--- config.mk ---
export PLATFORM = ihp-sg13g2
export DESIGN_NAME = id_ex_stage
export DESIGN_NICKNAME = d
export VERILOG_FILES = /design/src/rtl/rv32i_pkg.sv /design/src/rtl/loaduse_detect.sv /design/src/rtl/id_ex_stage.sv
export SDC_FILE = /design/constraint.sdc
export NUM_CORES = 1
export LEC_CHECK = 0
export BUFFER_PORTS_ARGS = -buffer_cell sg13g2_buf_4
export CAP_MARGIN = 20
export CORE_MARGIN = 24
export CORE_UTILIZATION = 45
export CTS_CLUSTER_DIAMETER = 80
export CTS_CLUSTER_SIZE = 6
export DETAILED_ROUTE_END_ITERATION = 8
export HOLD_SLACK_MARGIN = 0.02
export PLACE_DENSITY_LB_ADDON = 0.08
export RECOVER_POWER = 25
export SETUP_SLACK_MARGIN = 0.02
export SLEW_MARGIN = 40
export SYNTH_ARGS = -nofsm -noshare
export SYNTH_HDL_FRONTEND = slang
export SYNTH_SLANG_ARGS = --single-unit
--- constraint.sdc ---
create_clock -name clk -period 1.3 [get_ports clk]
set_input_delay 0.325 -clock clk [delete_from_list [all_inputs] [get_ports clk]]
set_output_delay 0.325 -clock clk [all_outputs]
set_load 0.02 [all_outputs]
--- src/rtl/rv32i_pkg.sv ---
// Shared RV32I encodings: ALU/writeback selects, x0 index and the ID/EX bubble control word.
package rv32i_pkg;

   typedef enum logic [3:0] {
      ALU_ADD  = 4'd0,
      ALU_SUB  = 4'd1,
      ALU_SLL  = 4'd2,
      ALU_SLT  = 4'd3,
      ALU_SLTU = 4'd4,
      ALU_XOR  = 4'd5,
      ALU_SRL  = 4'd6,
      ALU_SRA  = 4'd7,
      ALU_OR   = 4'd8,
      ALU_AND  = 4'd9,
      ALU_LUI  = 4'd10
   } alu_sel_e;

   typedef enum logic [1:0] {
      WB_MEM = 2'd0,
      WB_ALU = 2'd1,
      WB_PC4 = 2'd2,
      WB_IMM = 2'd3
   } wb_sel_e;

   localparam logic [4:0] REG_X0 = 5'd0;

   typedef struct packed {
      logic       valid;
      logic       reg_wen;
      logic       mem_read;
      logic       mem_rw;
      logic [3:0] alu_sel;
      logic [1:0] wb_sel;
   } ctrl_t;

   // A bubble must never write, access memory or look valid to forwarding.
   localparam ctrl_t CTRL_BUBBLE = '{valid: 1'b0, reg_wen: 1'b0, mem_read: 1'b0,
                                     mem_rw: 1'b0, alu_sel: 4'd0, wb_sel: 2'd0};

endpackage

--- src/rtl/loaduse_detect.sv ---
// Combinational load-use hazard compare between the load in EX and the instruction in ID.
module loaduse_detect
   import rv32i_pkg::*;
(
   input  logic       valid_id_i,
   input  logic       valid_ex_i,
   input  logic       mem_read_ex_i,
   input  logic       reg_wen_ex_i,
   input  logic [4:0] rd_ex_i,
   input  logic [4:0] rs1_id_i,
   input  logic [4:0] rs2_id_i,
   output logic       load_use_o
);

   logic rd_match_s;

   assign rd_match_s = (rd_ex_i == rs1_id_i) | (rd_ex_i == rs2_id_i);

   // Loads targeting x0 produce nothing to wait for.
   assign load_use_o = valid_id_i & valid_ex_i & mem_read_ex_i & reg_wen_ex_i
                     & (rd_ex_i != REG_X0) & rd_match_s;

endmodule

--- src/rtl/id_ex_stage.sv ---
// ID/EX pipeline register with load-use interlock, flush-to-bubble and saturating perf counters.
module id_ex_stage
   import rv32i_pkg::*;
#(
   parameter int XLEN  = 32,
   parameter int CNT_W = 16
) (
   input  logic             clk,
   input  logic             reset_n,
   input  logic             valid_ID,
   input  logic [XLEN-1:0]  pc_ID,
   input  logic [XLEN-1:0]  rs1Data_ID,
   input  logic [XLEN-1:0]  rs2Data_ID,
   input  logic [XLEN-1:0]  imm_ID,
   input  logic [4:0]       RS1_ID,
   input  logic [4:0]       RS2_ID,
   input  logic [4:0]       RD_ID,
   input  logic             RegWEn_ID,
   input  logic             MemRead_ID,
   input  logic             MemRW_ID,
   input  logic [3:0]       ALUSel_ID,
   input  logic [1:0]       WBSel_ID,
   input  logic             flush_EX,
   output logic             valid_EX,
   output logic [XLEN-1:0]  pc_EX,
   output logic [XLEN-1:0]  rs1Data_EX,
   output logic [XLEN-1:0]  rs2Data_EX,
   output logic [XLEN-1:0]  imm_EX,
   output logic [4:0]       RS1_EX,
   output logic [4:0]       RS2_EX,
   output logic [4:0]       RD_EX,
   output logic             RegWEn_EX,
   output logic             MemRead_EX,
   output logic             MemRW_EX,
   output logic [3:0]       ALUSel_EX,
   output logic [1:0]       WBSel_EX,
   output logic             stall_IF_ID,
   output logic [CNT_W-1:0] stallCnt,
   output logic [CNT_W-1:0] flushCnt
);

   ctrl_t             ctrl_d, ctrl_q;
   logic [XLEN-1:0]   pc_d, pc_q;
   logic [XLEN-1:0]   rs1_data_d, rs1_data_q;
   logic [XLEN-1:0]   rs2_data_d, rs2_data_q;
   logic [XLEN-1:0]   imm_d, imm_q;
   logic [4:0]        rs1_d, rs1_q;
   logic [4:0]        rs2_d, rs2_q;
   logic [4:0]        rd_d, rd_q;
   logic [CNT_W-1:0]  stall_cnt_d, stall_cnt_q;
   logic [CNT_W-1:0]  flush_cnt_d, flush_cnt_q;
   logic              load_use_s;

   function automatic logic [CNT_W-1:0] sat_inc(input logic [CNT_W-1:0] cnt);
      if (&cnt) begin
         return cnt;
      end else begin
         return cnt + {{(CNT_W-1){1'b0}}, 1'b1};
      end
   endfunction

   loaduse_detect u_loaduse_detect (
      .valid_id_i    (valid_ID),
      .valid_ex_i    (ctrl_q.valid),
      .mem_read_ex_i (ctrl_q.mem_read),
      .reg_wen_ex_i  (ctrl_q.reg_wen),
      .rd_ex_i       (rd_q),
      .rs1_id_i      (RS1_ID),
      .rs2_id_i      (RS2_ID),
      .load_use_o    (load_use_s)
   );

   // A flush kills ID anyway, so freezing upstream would only waste a cycle.
   assign stall_IF_ID = load_use_s & ~flush_EX & reset_n;

   // Next-state: flush beats load-use, both insert a bubble; otherwise capture ID.
   always_comb begin
      ctrl_d      = CTRL_BUBBLE;
      pc_d        = {XLEN{1'b0}};
      rs1_data_d  = {XLEN{1'b0}};
      rs2_data_d  = {XLEN{1'b0}};
      imm_d       = {XLEN{1'b0}};
      rs1_d       = REG_X0;
      rs2_d       = REG_X0;
      rd_d        = REG_X0;
      stall_cnt_d = stall_cnt_q;
      flush_cnt_d = flush_cnt_q;
      if (flush_EX) begin
         flush_cnt_d = sat_inc(flush_cnt_q);
      end else if (load_use_s) begin
         stall_cnt_d = sat_inc(stall_cnt_q);
      end else begin
         ctrl_d.valid    = valid_ID;
         ctrl_d.reg_wen  = RegWEn_ID;
         ctrl_d.mem_read = MemRead_ID;
         ctrl_d.mem_rw   = MemRW_ID;
         ctrl_d.alu_sel  = ALUSel_ID;
         ctrl_d.wb_sel   = WBSel_ID;
         pc_d            = pc_ID;
         rs1_data_d      = rs1Data_ID;
         rs2_data_d      = rs2Data_ID;
         imm_d           = imm_ID;
         rs1_d           = RS1_ID;
         rs2_d           = RS2_ID;
         rd_d            = RD_ID;
      end
   end

   // Pipeline and counter registers.
   always_ff @(posedge clk or negedge reset_n) begin
      if (!reset_n) begin
         ctrl_q      <= CTRL_BUBBLE;
         pc_q        <= {XLEN{1'b0}};
         rs1_data_q  <= {XLEN{1'b0}};
         rs2_data_q  <= {XLEN{1'b0}};
         imm_q       <= {XLEN{1'b0}};
         rs1_q       <= REG_X0;
         rs2_q       <= REG_X0;
         rd_q        <= REG_X0;
         stall_cnt_q <= {CNT_W{1'b0}};
         flush_cnt_q <= {CNT_W{1'b0}};
      end else begin
         ctrl_q      <= ctrl_d;
         pc_q        <= pc_d;
         rs1_data_q  <= rs1_data_d;
         rs2_data_q  <= rs2_data_d;
         imm_q       <= imm_d;
         rs1_q       <= rs1_d;
         rs2_q       <= rs2_d;
         rd_q        <= rd_d;
         stall_cnt_q <= stall_cnt_d;
         flush_cnt_q <= flush_cnt_d;
      end
   end

   assign valid_EX   = ctrl_q.valid;
   assign RegWEn_EX  = ctrl_q.reg_wen;
   assign MemRead_EX = ctrl_q.mem_read;
   assign MemRW_EX   = ctrl_q.mem_rw;
   assign ALUSel_EX  = ctrl_q.alu_sel;
   assign WBSel_EX   = ctrl_q.wb_sel;
   assign pc_EX      = pc_q;
   assign rs1Data_EX = rs1_data_q;
   assign rs2Data_EX = rs2_data_q;
   assign imm_EX     = imm_q;
   assign RS1_EX     = rs1_q;
   assign RS2_EX     = rs2_q;
   assign RD_EX      = rd_q;
   assign stallCnt   = stall_cnt_q;
   assign flushCnt   = flush_cnt_q;

endmodule

==> qor.txt, run 1 <==
Peak ir drop on the vdd network = 8570 uV
Failing checks = fanout limit, setup timing
Result of the run = finished with violations
Placer's final routability congestion estimate = 0.613
Pins over their fanout limit = 1
Final setup viols = 4
Seq cells post-synth = 185
Critical path start-end classification = flip-flop to output pin
Initial Util = 45.9%
Setup repair after global routing missed its margin = yes
Category of the worst setup path capture point = output pin
Global-route wire length before repair = 47,200 um
Cell with the most instances after synthesis = dfrbpq_1
Well Taps = 0
Antenna violations before repair = 0
Actual transition at the worst max-transition pin = 0.248 ns
Part of the total power dissipated in combinational logic = 10.3%
Number of buffers created by CTS = 49
Worst skew pair latency = 0.37 ns
Lkg Pwr = 661 nW
DRC violation count after routing = 0
Cell internal pwr = 12.6 mW
Count of vias placed by the detailed router = 5,580
Power after layout = 15.2 mW
Synthesis-to-finish area growth = 66.2%
Library cell occupying the most area in the post-synthesis netlist = dfrbpq_1
Cells along the critical path = xor2_1, nor3_2, a22oi_1, buf_2, nor3_2, buf_8
Estimated wirelength of the detail-placed design = 27,200 um
Maximum number of pins on one net before global-route repair = 17
Vias per cell = 5.01
Wire per inst = 30.3 um
Hold Buf Count CTS = 0
Warnings from Yosys = 1
Number of max-cap violations = 0
Core Area = 28,100 um^2
Top-area cell type share of the netlist area = 70.2%
TritonCTS clock tree = done
Kind of launch point of the worst setup path = flip-flop
Top flip-flop cell by instance count after synthesis = dfrbpq_1
Cell types occupying the most area after synthesis = dfrbpq_1, nor2_1, inv_1, xor2_1, buf_8
Sequential cell area fraction in the yosys report = 70.2%
Pins Over Slew Limit = 0
Number of failing hold endpoints at the final stage = 0
Worst hold margin = 0.0998 ns
Clock tree buffer depth = 3
Total of fill cells in the finished design = 1,081
GRT Total Usage = 9.16%
Crit path DAT = 1.24 ns
Root buf cell = buf_8
Crit path setup slack, layout = -0.267 ns
Fmax = 638 MHz
Data required time of the worst path = 0.98 ns
Net switching power = 2.56 mW
Worst path max stage delay = 0.20 ns
Router iterations before antenna repair = 4
Post-synthesis average cell area = 20.2 um^2
Final WL = 33,700 um
Count of buffers inserted at the top-level ports = 341
First-iteration detailed-routing DRC count = 274
Final clock period utilization by the worst path = 121%
CTS clock-pin slew for the worst setup and hold paths = 0.03 ns
Max-Slew Margin vs Limit = 90.1%
Boundary Pins = 342
Maximum level of the CTS H-tree = 5
Commonest cells in the netlist = dfrbpq_1, inv_1, nor2_1, xor2_1
Overall die area = 47,200 um^2
Count of nets after finishing = 1,264
Post-synthesis cell area = 12,900 um^2
Portion of total power attributed to the clock network = 35.7%
Floorplan row count = 44
Number of antenna cells inserted = 0
Die width = 217 um
Cell repeated most along the worst path = nor3_2
Power per Cell Area = 707 nW/um^2
Syn Nets = 796
CTS sink count = 185
Synth unique cells = 30
Slowest-stage cell, CP = dfrbpq_2
Crit path max fanout = 4
Die Height = 217 um
Power share of the sequential group = 54.0%
Ratio of cells with drive above 1 in the final layout = 52.9%
Vias in the first global route = 5,839
Min Clock Period, post-route = 1.57 ns
Largest clock skew in the final design = 0.00415 ns
Total grt overflow = 0
HP Class = primary input to flip-flop
Switching part of the total = 16.9%
Total Neg Setup Slack = -0.330 ns
Gate count of the mapped netlist = 640
Detail Route Antenna Nets = 0
worst paths after layout:
path | start | to | slack, ns | depth (start not counted)
setup / recovery | RD_EX[3] | stall_IF_ID | -0.27 | 6
hold / removal | rs2Data_ID[18] | rs2Data_EX[18] | 0.1 | 3
setup reg to reg | RD_EX[3] | stallCnt[14] | -0.03 | 8
hold reg to reg | stallCnt[6] | stallCnt[6] | 0.29 | 1
max in group asynchronous | reset_n | imm_EX[12] | 0.24 | 4
min in group asynchronous | reset_n | rs1Data_EX[24] | 0.48 | 2
timing repair:
item                       CTS  global route
setup endpoints to repair   25           149
pin swaps                   10            13
setup buffers                7             9
gates resized for setup     17           179
sequential cells by signal, summed over array words and instances, names as in the netlist:
name,count
RS2_EX,5
rs2Data_EX,32
rs1Data_EX,32
RS1_EX,5
WBSel_EX,2
valid_EX,1
flushCnt,16
RD_EX,5
stallCnt,16
MemRead_EX,1
ALUSel_EX,4
RegWEn_EX,1
imm_EX,32
MemRW_EX,1
pc_EX,32
placed cells by master, fill, tap and decap left out, drive strengths merged:
| master | n |
|---|---|
| nor4 | 11 |
| nor2 | 158 |
| buf | 488 |
| mux2 | 2 |
| dfrbpq | 185 |
| nand2b | 1 |
| and2 | 4 |
| or2 | 2 |
| xnor2 | 12 |
| and3 | 2 |
| and4 | 4 |
| nand2 | 13 |
| a21o | 2 |
| o21ai | 1 |
| nor2b | 1 |
| inv | 169 |
| nand3 | 9 |
| a21oi | 3 |
| nor3 | 12 |
| a22oi | 2 |
| nand4 | 8 |
| xor2 | 24 |
final cells by class:
| type | count | area (um^2) | share of cell area [%] |
|---|---|---|---|
| sequential | 185 | 9070 | 42.3 |
| clock buffer | 49 | 1500 | 7.01 |
| clock inverter | 7 | 38.1 | 0.178 |
| multi-input combinational | 271 | 3090 | 14.4 |
| inverter | 162 | 882 | 4.11 |
| timing repair buffer | 439 | 6860 | 32.0 |
logic make-up after synthesis:
logic type | count (synthesis) | synth area share [%]
simple gates | 225 | 14.8
flops | 185 | 70.2
buf+inv | 184 | 9.94
xor+xnor | 36 | 4.05
compound gates | 8 | 0.688
mux | 2 | 0.281
per-layer routing:
metal	wire length (um)	up-vias	global-route usage [%]	part of all wire (%)
Metal5	0	-	0	0
Metal4	514	0	0	1.5
Metal3	14600	81	14.4	43
Metal2	18600	2532	23.2	55
Metal1	-	2967	-	-
critical path: cells and delay by family (launching register included):
family          cells  cell delay (ns)
compound gates      1             0.12
flops               1             0.20
buf+inv             2             0.22
xor+xnor            1             0.11
simple gates        2             0.22
per-stage QoR:
stage | setup WS (ns) | cells | instance area (um^2) | utilization (%)
floorplan | 0.0322 | 640 | 12900 | -
global placement | -0.123 | 1043 | 18500 | 65.7
detailed placement | -0.175 | 1043 | 18500 | 65.7
CTS | -0.318 | 1106 | 20200 | 71.7
global route | -0.345 | 1113 | 21400 | 76.3
finish | -0.267 | 1113 | 21400 | 76.3
power by group through the flow:
| stage | combinational (mW) | clock, mW | sequential [mW] |
|---|---|---|---|
| 2_1_floorplan | 0.259 | 0 | 8.42 |
| 3_3_place_gp | 1.35 | 0 | 8.24 |
| 3_5_place_dp | 1.37 | 0 | 8.25 |
| 4_1_cts | 1.38 | 5.47 | 8.19 |
| 5_1_grt | 1.66 | 5.72 | 8.21 |
| 6_report | 1.56 | 5.41 | 8.19 |
(Power assumes the default switching activity.)
==> run 2: changes to the inputs <==
--- a/config.mk
+++ b/config.mk
@@ -13,6 +13,7 @@
 export CTS_CLUSTER_SIZE = 6
 export DETAILED_ROUTE_END_ITERATION = 8
 export HOLD_SLACK_MARGIN = 0.02
+export MAX_ROUTING_LAYER = Metal4
 export PLACE_DENSITY_LB_ADDON = 0.08
 export RECOVER_POWER = 25
 export SETUP_SLACK_MARGIN = 0.02
==> run 2 against run 1 <==
Net effect:
- the run still ends with fanout limit, setup timing unresolved
- register-to-register slack is essentially flat
- sequential cell count did not move
- clock skew down 0.00069 ns
- utilization up 0.058 points
- clock-buffer cell count stayed put
- maximum frequency rose by 0.44%
- via count about the same
- global-route usage grew 3.5 points
- critical path depth is the same
- critical endpoint unchanged
==> qor.txt, run 2 (same netlist as run 1, synthesis figures left out) <==
Global-route wire length before repair = 47,400 um (was 47,200 um)
Maximum level of the CTS H-tree = 5 (unchanged)
Number of antenna cells inserted = 0 (unchanged)
Vias per cell = 5.00 (was 5.01)
Cell Area, Placed = 18,500 um^2 (unchanged)
Setup slack after placement = -0.175 ns (unchanged)
Category of the worst setup path capture point = output pin (unchanged)
Die Height = 217 um (unchanged)
CTS sink count = 185 (unchanged)
DRC violation count after routing = 0 (unchanged)
Area taken by multi-input logic gates = 3090 um^2 (unchanged)
Final clock period utilization by the worst path = 120% (was 121%)
Clock tree buffer depth = 3 (unchanged)
Detail Route Antenna Nets = 0 (unchanged)
Actual transition at the worst max-transition pin = 0.246 ns (was 0.248 ns)
Failing checks = fanout limit, setup timing (unchanged)
Pins Over Slew Limit = 0 (unchanged)
Total grt overflow = 0 (unchanged)
Final WL = 33,800 um (was 33,700 um)
Cells along the critical path = xor2_1, nor3_2, a22oi_1, buf_2, nor3_2, buf_8 (unchanged)
Lkg Pwr = 661 nW (about the same)
CTS clock-pin slew for the worst setup and hold paths = 0.03 ns (about the same)
Boundary Pins = 342 (unchanged)
Worst path max stage delay = 0.21 ns (was 0.20 ns)
Antenna violations before repair = 0 (unchanged)
Power per Cell Area = 707 nW/um^2 (about the same)
Total placed cells including tap cells = 1,043 (unchanged)
Final setup viols = 4 (unchanged)
Pins over their fanout limit = 1 (unchanged)
Die width = 217 um (unchanged)
TritonCTS clock tree = done (unchanged)
Kind of launch point of the worst setup path = flip-flop (unchanged)
Core Area = 28,100 um^2 (unchanged)
Crit path setup slack, layout = -0.261 ns (was -0.267 ns)
Total of fill cells in the finished design = 1,078 (was 1,081)
Number of failing hold endpoints at the final stage = 0 (unchanged)
Max-Slew Margin vs Limit = 90.2% (was 90.1%)
Core utilization of the finished layout = 76.4% (was 76.3%)
Final non-filler cell area = 21,500 um^2 (was 21,400 um^2)
Root buf cell = buf_8 (unchanged)
Largest clock skew in the final design = 0.00346 ns (was 0.00415 ns)
Data required time of the worst path = 0.98 ns (about the same)
Slowest-stage cell, CP = dfrbpq_2 (unchanged)
Crit path DAT = 1.24 ns (about the same)
Sequential cell area = 9070 um^2 (unchanged)
Fmax = 641 MHz (was 638 MHz)
Critical path start-end classification = flip-flop to output pin (unchanged)
Cell repeated most along the worst path = nor3_2 (unchanged)
Estimated wirelength of the detail-placed design = 27,200 um (unchanged)
Floorplan row count = 44 (unchanged)
Most common cell after layout, fill and taps aside = buf_4 (unchanged)
Number of buffers created by CTS = 49 (unchanged)
Leading cell types in the layout, fill and taps excluded = buf_4, dfrbpq_1, inv_1, nor2_2, buf_1 (unchanged)
Wire per inst = 30.3 um (about the same)
Ratio of cells with drive above 1 in the final layout = 52.9% (about the same)
First-iteration detailed-routing DRC count = 258 (was 274)
Initial Util = 45.9% (unchanged)
Number of max-cap violations = 0 (unchanged)
Overall die area = 47,200 um^2 (unchanged)
Placer's final routability congestion estimate = 0.770 (was 0.613)
Vias in the first global route = 5,871 (was 5,839)
Worst skew pair latency = 0.37 ns (about the same)
GRT Total Usage = 12.7% (was 9.16%)
Synthesis-to-finish area growth = 66.3% (was 66.2%)
Router iterations before antenna repair = 4 (unchanged)
Well Taps = 0 (unchanged)
Result of the run = finished with violations (unchanged)
Count of vias placed by the detailed router = 5,578 (was 5,580)
Min Clock Period, post-route = 1.56 ns (was 1.57 ns)
Crit path max fanout = 4 (unchanged)
Count of buffers inserted at the top-level ports = 341 (unchanged)
Count of non-filler cells in the finished layout = 1,115 (was 1,113)
Power after layout = 15.2 mW (about the same)
Setup repair after global routing missed its margin = yes (unchanged)
Maximum number of pins on one net before global-route repair = 17 (unchanged)
HP Class = primary input to flip-flop (unchanged)
Count of nets after finishing = 1,266 (was 1,264)
Peak ir drop on the vdd network = 8620 uV (was 8570 uV)
-- run 2: cell types whose count changed in the layout (fill, tap and decap cells not counted), sizes merged --
cell / delta
buf: +2
-- run 2: area by class of cell --
| type | instances | share of cell area, % |
|---|---|---|
| clock buffers | 49 | 7.01 |
| inverters | 162 | 4.11 |
| multi-input cells | 271 | 14.4 |
| repair buffers | 441 | 32.0 |
| clock inverters | 7 | 0.177 |
| flip-flops and latches | 185 | 42.3 |
-- run 2: path summary, 6_finish.rpt --
path	startpoint	to	slack (ns)	cells past startpoint
max	RD_EX[1]	stall_IF_ID	-0.26	6
min	rs2Data_ID[18]	rs2Data_EX[18]	0.1	3
max in group asynchronous	reset_n	RS1_EX[3]	0.27	4
min reg2reg	stallCnt[10]	stallCnt[10]	0.29	1
min in group asynchronous	reset_n	rs1Data_EX[30]	0.48	2
max reg2reg	RD_EX[1]	stallCnt[14]	-0.03	8
-- run 2: power by group --
| group | switching (mW) | internal [mW] |
|---|---|---|
| Sequential | 0.130 | 8.06 |
| Clock | 1.75 | 3.67 |
| Combinational | 0.691 | 0.870 |
| Total | 2.57 | 12.6 |
-- run 2: worst max-delay path, delay by kind of cell, from the launching register on --
kind | cells | cell delay (ns)
buffers and inverters | 2 | 0.22
and+or+nand+nor | 2 | 0.21
DFF | 1 | 0.21
xor gates and xnor gates | 1 | 0.11
AOI/OAI and AO/OA | 1 | 0.11
-- run 2: stage by stage --
step	hold slack (ns)	TNS (ns)
after floorplan	0.324	0
after global placement	0.283	-10.87
after global routing	0.0695	-6.13
final	0.0990	-0.309
after CTS	0.0713	-0.530
after detailed placement	0.285	-11.82
-- run 2: metal layers --
metal,GRT usage [%],vias up,routed length [um]
Metal5,-,-,0
Metal4,0,0,332
Metal1,-,2972,-
Metal3,14.3,54,14600
Metal2,23.3,2552,18900
-- run 2: what timing repair did --
| action | CTS | global route |
|---|---|---|
| hold buffers | 0 | 0 |
| resized for setup | 17 | 179 |
| setup buffers | 7 | 11 |
| pin swaps | 10 | 12 |
| gates cloned | 0 | 0 |
| setup endpoints to repair | 25 | 149 |
==> run 3: changes to the inputs <==
--- a/config.mk
+++ b/config.mk
@@ -8,7 +8,7 @@
 export BUFFER_PORTS_ARGS = -buffer_cell sg13g2_buf_4
 export CAP_MARGIN = 20
 export CORE_MARGIN = 24
-export CORE_UTILIZATION = 45
+export CORE_UTILIZATION = 48
 export CTS_CLUSTER_DIAMETER = 80
 export CTS_CLUSTER_SIZE = 6
 export DETAILED_ROUTE_END_ITERATION = 8
==> run 3 against run 2 <==
Net effect:
- the flow still finishes with violations (fanout limit, setup timing)
- register-to-register slack got worse by 0.04 ns
- final area decreased by 5.2%
- non-clock buffer count increased by 1
- worst setup slack improved by 0.043 ns
- first-iteration DRC count decreased by 21%
- largest cell class unchanged
- via count increased by 0.34%
- clock skew increased by 0.0039 ns
==> qor.txt, run 3 (same netlist as run 1, synthesis figures left out) <==
HP Class = primary input to flip-flop (unchanged)
Most common cell after layout, fill and taps aside = buf_4 (unchanged)
Min-Delay Endpoint = imm_EX[26] (was rs2Data_EX[18])
Router iterations before antenna repair = 4 (unchanged)
Actual transition at the worst max-transition pin = 0.229 ns (was 0.246 ns)
Number of failing hold endpoints at the final stage = 0 (unchanged)
Data required time of the worst path = 0.98 ns (about the same)
Count of vias placed by the detailed router = 5,597 (was 5,578)
Hold Buf Count CTS = 0 (unchanged)
Maximum number of pins on one net before global-route repair = 17 (unchanged)
Leading cell types in the layout, fill and taps excluded = buf_4, dfrbpq_1, inv_1, nor2_1, buf_1 (was buf_4, dfrbpq_1, inv_1, nor2_2, buf_1)
Antenna violations before repair = 0 (unchanged)
Category of the worst setup path capture point = output pin (unchanged)
Number of max-cap violations = 0 (unchanged)
Core Area = 26,000 um^2 (was 28,100 um^2)
Placer's final routability congestion estimate = 0.791 (was 0.770)
Ratio of cells with drive above 1 in the final layout = 42.7% (was 52.9%)
Depth of the worst register-to-register path = 9 (was 8)
Final setup viols = 64 (was 4)
TritonCTS clock tree = done (unchanged)
Synthesis-to-finish area growth = 57.6% (was 66.3%)
Number of antenna cells inserted = 0 (unchanged)
CTS sink count = 185 (unchanged)
Vias in the first global route = 5,894 (was 5,871)
Crit path DAT = 1.19 ns (was 1.24 ns)
Boundary Pins = 342 (unchanged)
Initial Util = 49.7% (was 45.9%)
Reg2reg end = stallCnt[6] (was stallCnt[14])
Result of the run = finished with violations (unchanged)
CTS clock-pin slew for the worst setup and hold paths = 0.03 ns (about the same)
Internal reg-to-reg setup slack = -0.07 ns (was -0.03 ns)
Die width = 212 um (was 217 um)
Setup slack after placement = -0.170 ns (was -0.175 ns)
Max-Slew Margin vs Limit = 90.9% (was 90.2%)
Critical path start-end classification = flip-flop to output pin (unchanged)
Peak ir drop on the vdd network = 13,100 uV (was 8620 uV)
Clock tree buffer depth = 3 (unchanged)
Overall die area = 44,900 um^2 (was 47,200 um^2)
Total of fill cells in the finished design = 979 (was 1,078)
Pins over their fanout limit = 1 (unchanged)
Root buf cell = buf_8 (unchanged)
Largest clock skew in the final design = 0.00738 ns (was 0.00346 ns)
Worst hold margin = 0.0971 ns (was 0.0990 ns)
Failing checks = fanout limit, setup timing (unchanged)
Vias per cell = 5.02 (was 5.00)
Hold Path Depth = 3 (unchanged)
Lkg Pwr = 571 nW (was 661 nW)
Crit path setup slack, layout = -0.217 ns (was -0.261 ns)
Well Taps = 0 (unchanged)
Core utilization of the finished layout = 78.3% (was 76.4%)
DRC violation count after routing = 0 (unchanged)
Final WL = 34,000 um (was 33,800 um)
Maximum level of the CTS H-tree = 5 (unchanged)
Number of buffers created by CTS = 49 (unchanged)
R2r startpoint = RD_EX[1] (unchanged)
Count of nets after finishing = 1,267 (was 1,266)
Fmax = 659 MHz (was 641 MHz)
Pins Over Slew Limit = 0 (unchanged)
Wire per inst = 30.4 um (was 30.3 um)
Crit path max fanout = 4 (unchanged)
Power per Cell Area = 738 nW/um^2 (was 707 nW/um^2)
Worst skew pair latency = 0.37 ns (about the same)
Count of buffers inserted at the top-level ports = 341 (unchanged)
Min Clock Period, post-route = 1.52 ns (was 1.56 ns)
Total grt overflow = 0 (unchanged)
GRT Total Usage = 13.8% (was 12.7%)
Die Height = 212 um (was 217 um)
Kind of launch point of the worst setup path = flip-flop (unchanged)
Floorplan row count = 42 (was 44)
HP Start = imm_ID[26] (was rs2Data_ID[18])
Global-route wire length before repair = 48,800 um (was 47,400 um)
Setup repair after global routing missed its margin = yes (unchanged)
First-iteration detailed-routing DRC count = 203 (was 258)
Estimated wirelength of the detail-placed design = 27,900 um (was 27,200 um)
Final clock period utilization by the worst path = 117% (was 120%)
Detail Route Antenna Nets = 0 (unchanged)
## run 3: cell type report
| type | count | area (um^2) | share of cell area (%) |
|---|---|---|---|
| repair buffers | 442 | 6130 | 30.1 |
| multi-input cells | 271 | 2720 | 13.4 |
| clock buffers | 49 | 1500 | 7.39 |
| inverters | 162 | 882 | 4.33 |
| clock inverters | 7 | 38.1 | 0.187 |
| flip-flops and latches | 185 | 9070 | 44.6 |
## run 3: how the worst max path moves through the flow
| stage | from | end | depth (start not counted) | slack [ns] |
|---|---|---|---|---|
| 6_report | RD_EX[1] | stall_IF_ID | 5 | -0.22 |
| 5_1_grt | RD_EX[1] | stall_IF_ID | 5 | -0.30 |
| 4_1_cts | RegWEn_EX | stall_IF_ID | 5 | -0.24 |
| 3_5_place_dp | RS1_ID[0] | stallCnt[6] | 8 | -0.17 |
| 3_3_place_gp | RS1_ID[3] | stallCnt[9] | 8 | -0.11 |
| 2_1_floorplan | RS1_ID[3] | stall_IF_ID | 6 | 0.03 |
## run 3: critical path, stage by stage (launching register included)
cell	delay (ns)
dfrbpq_1	0.21
xor2_1	0.13
nor3_2	0.11
a22oi_1	0.11
nor3_2	0.12
buf_4	0.14
## run 3: layer usage
layer | part of all wire [%] | global-route usage [%] | wire (um)
Metal4 | 1.9 | 0.263 | 654
Metal3 | 44 | 15.4 | 14900
Metal5 | 0 | - | 0
Metal2 | 54 | 25.2 | 18400
## run 3: metrics by stage
step	TNS (ns)	std cells	instance area (um^2)	power [mW]
2_1_floorplan	0	640	12900	8.68
3_3_place_gp	-9.75	1054	18400	9.58
3_5_place_dp	-15.91	1054	18400	9.62
4_1_cts	-0.239	1115	20200	15.1
5_1_grt	-14.44	1116	20300	15.4
6_report	-1.08	1116	20300	15.0
## run 3: report_power, final
group / internal [mW] / total, mW / switching (mW)
registers: 8.06 / 8.18 / 0.117
clock network: 3.66 / 5.39 / 1.73
logic: 0.757 / 1.44 / 0.678
total: 12.5 / 15.0 / 2.52
## run 3: what timing repair did
item                                   CTS  global route
pin swaps                                6             4
setup buffers                            5             3
setup endpoints to repair               34           163
endpoints found under the hold margin    0             0
gates resized for setup                 48            22
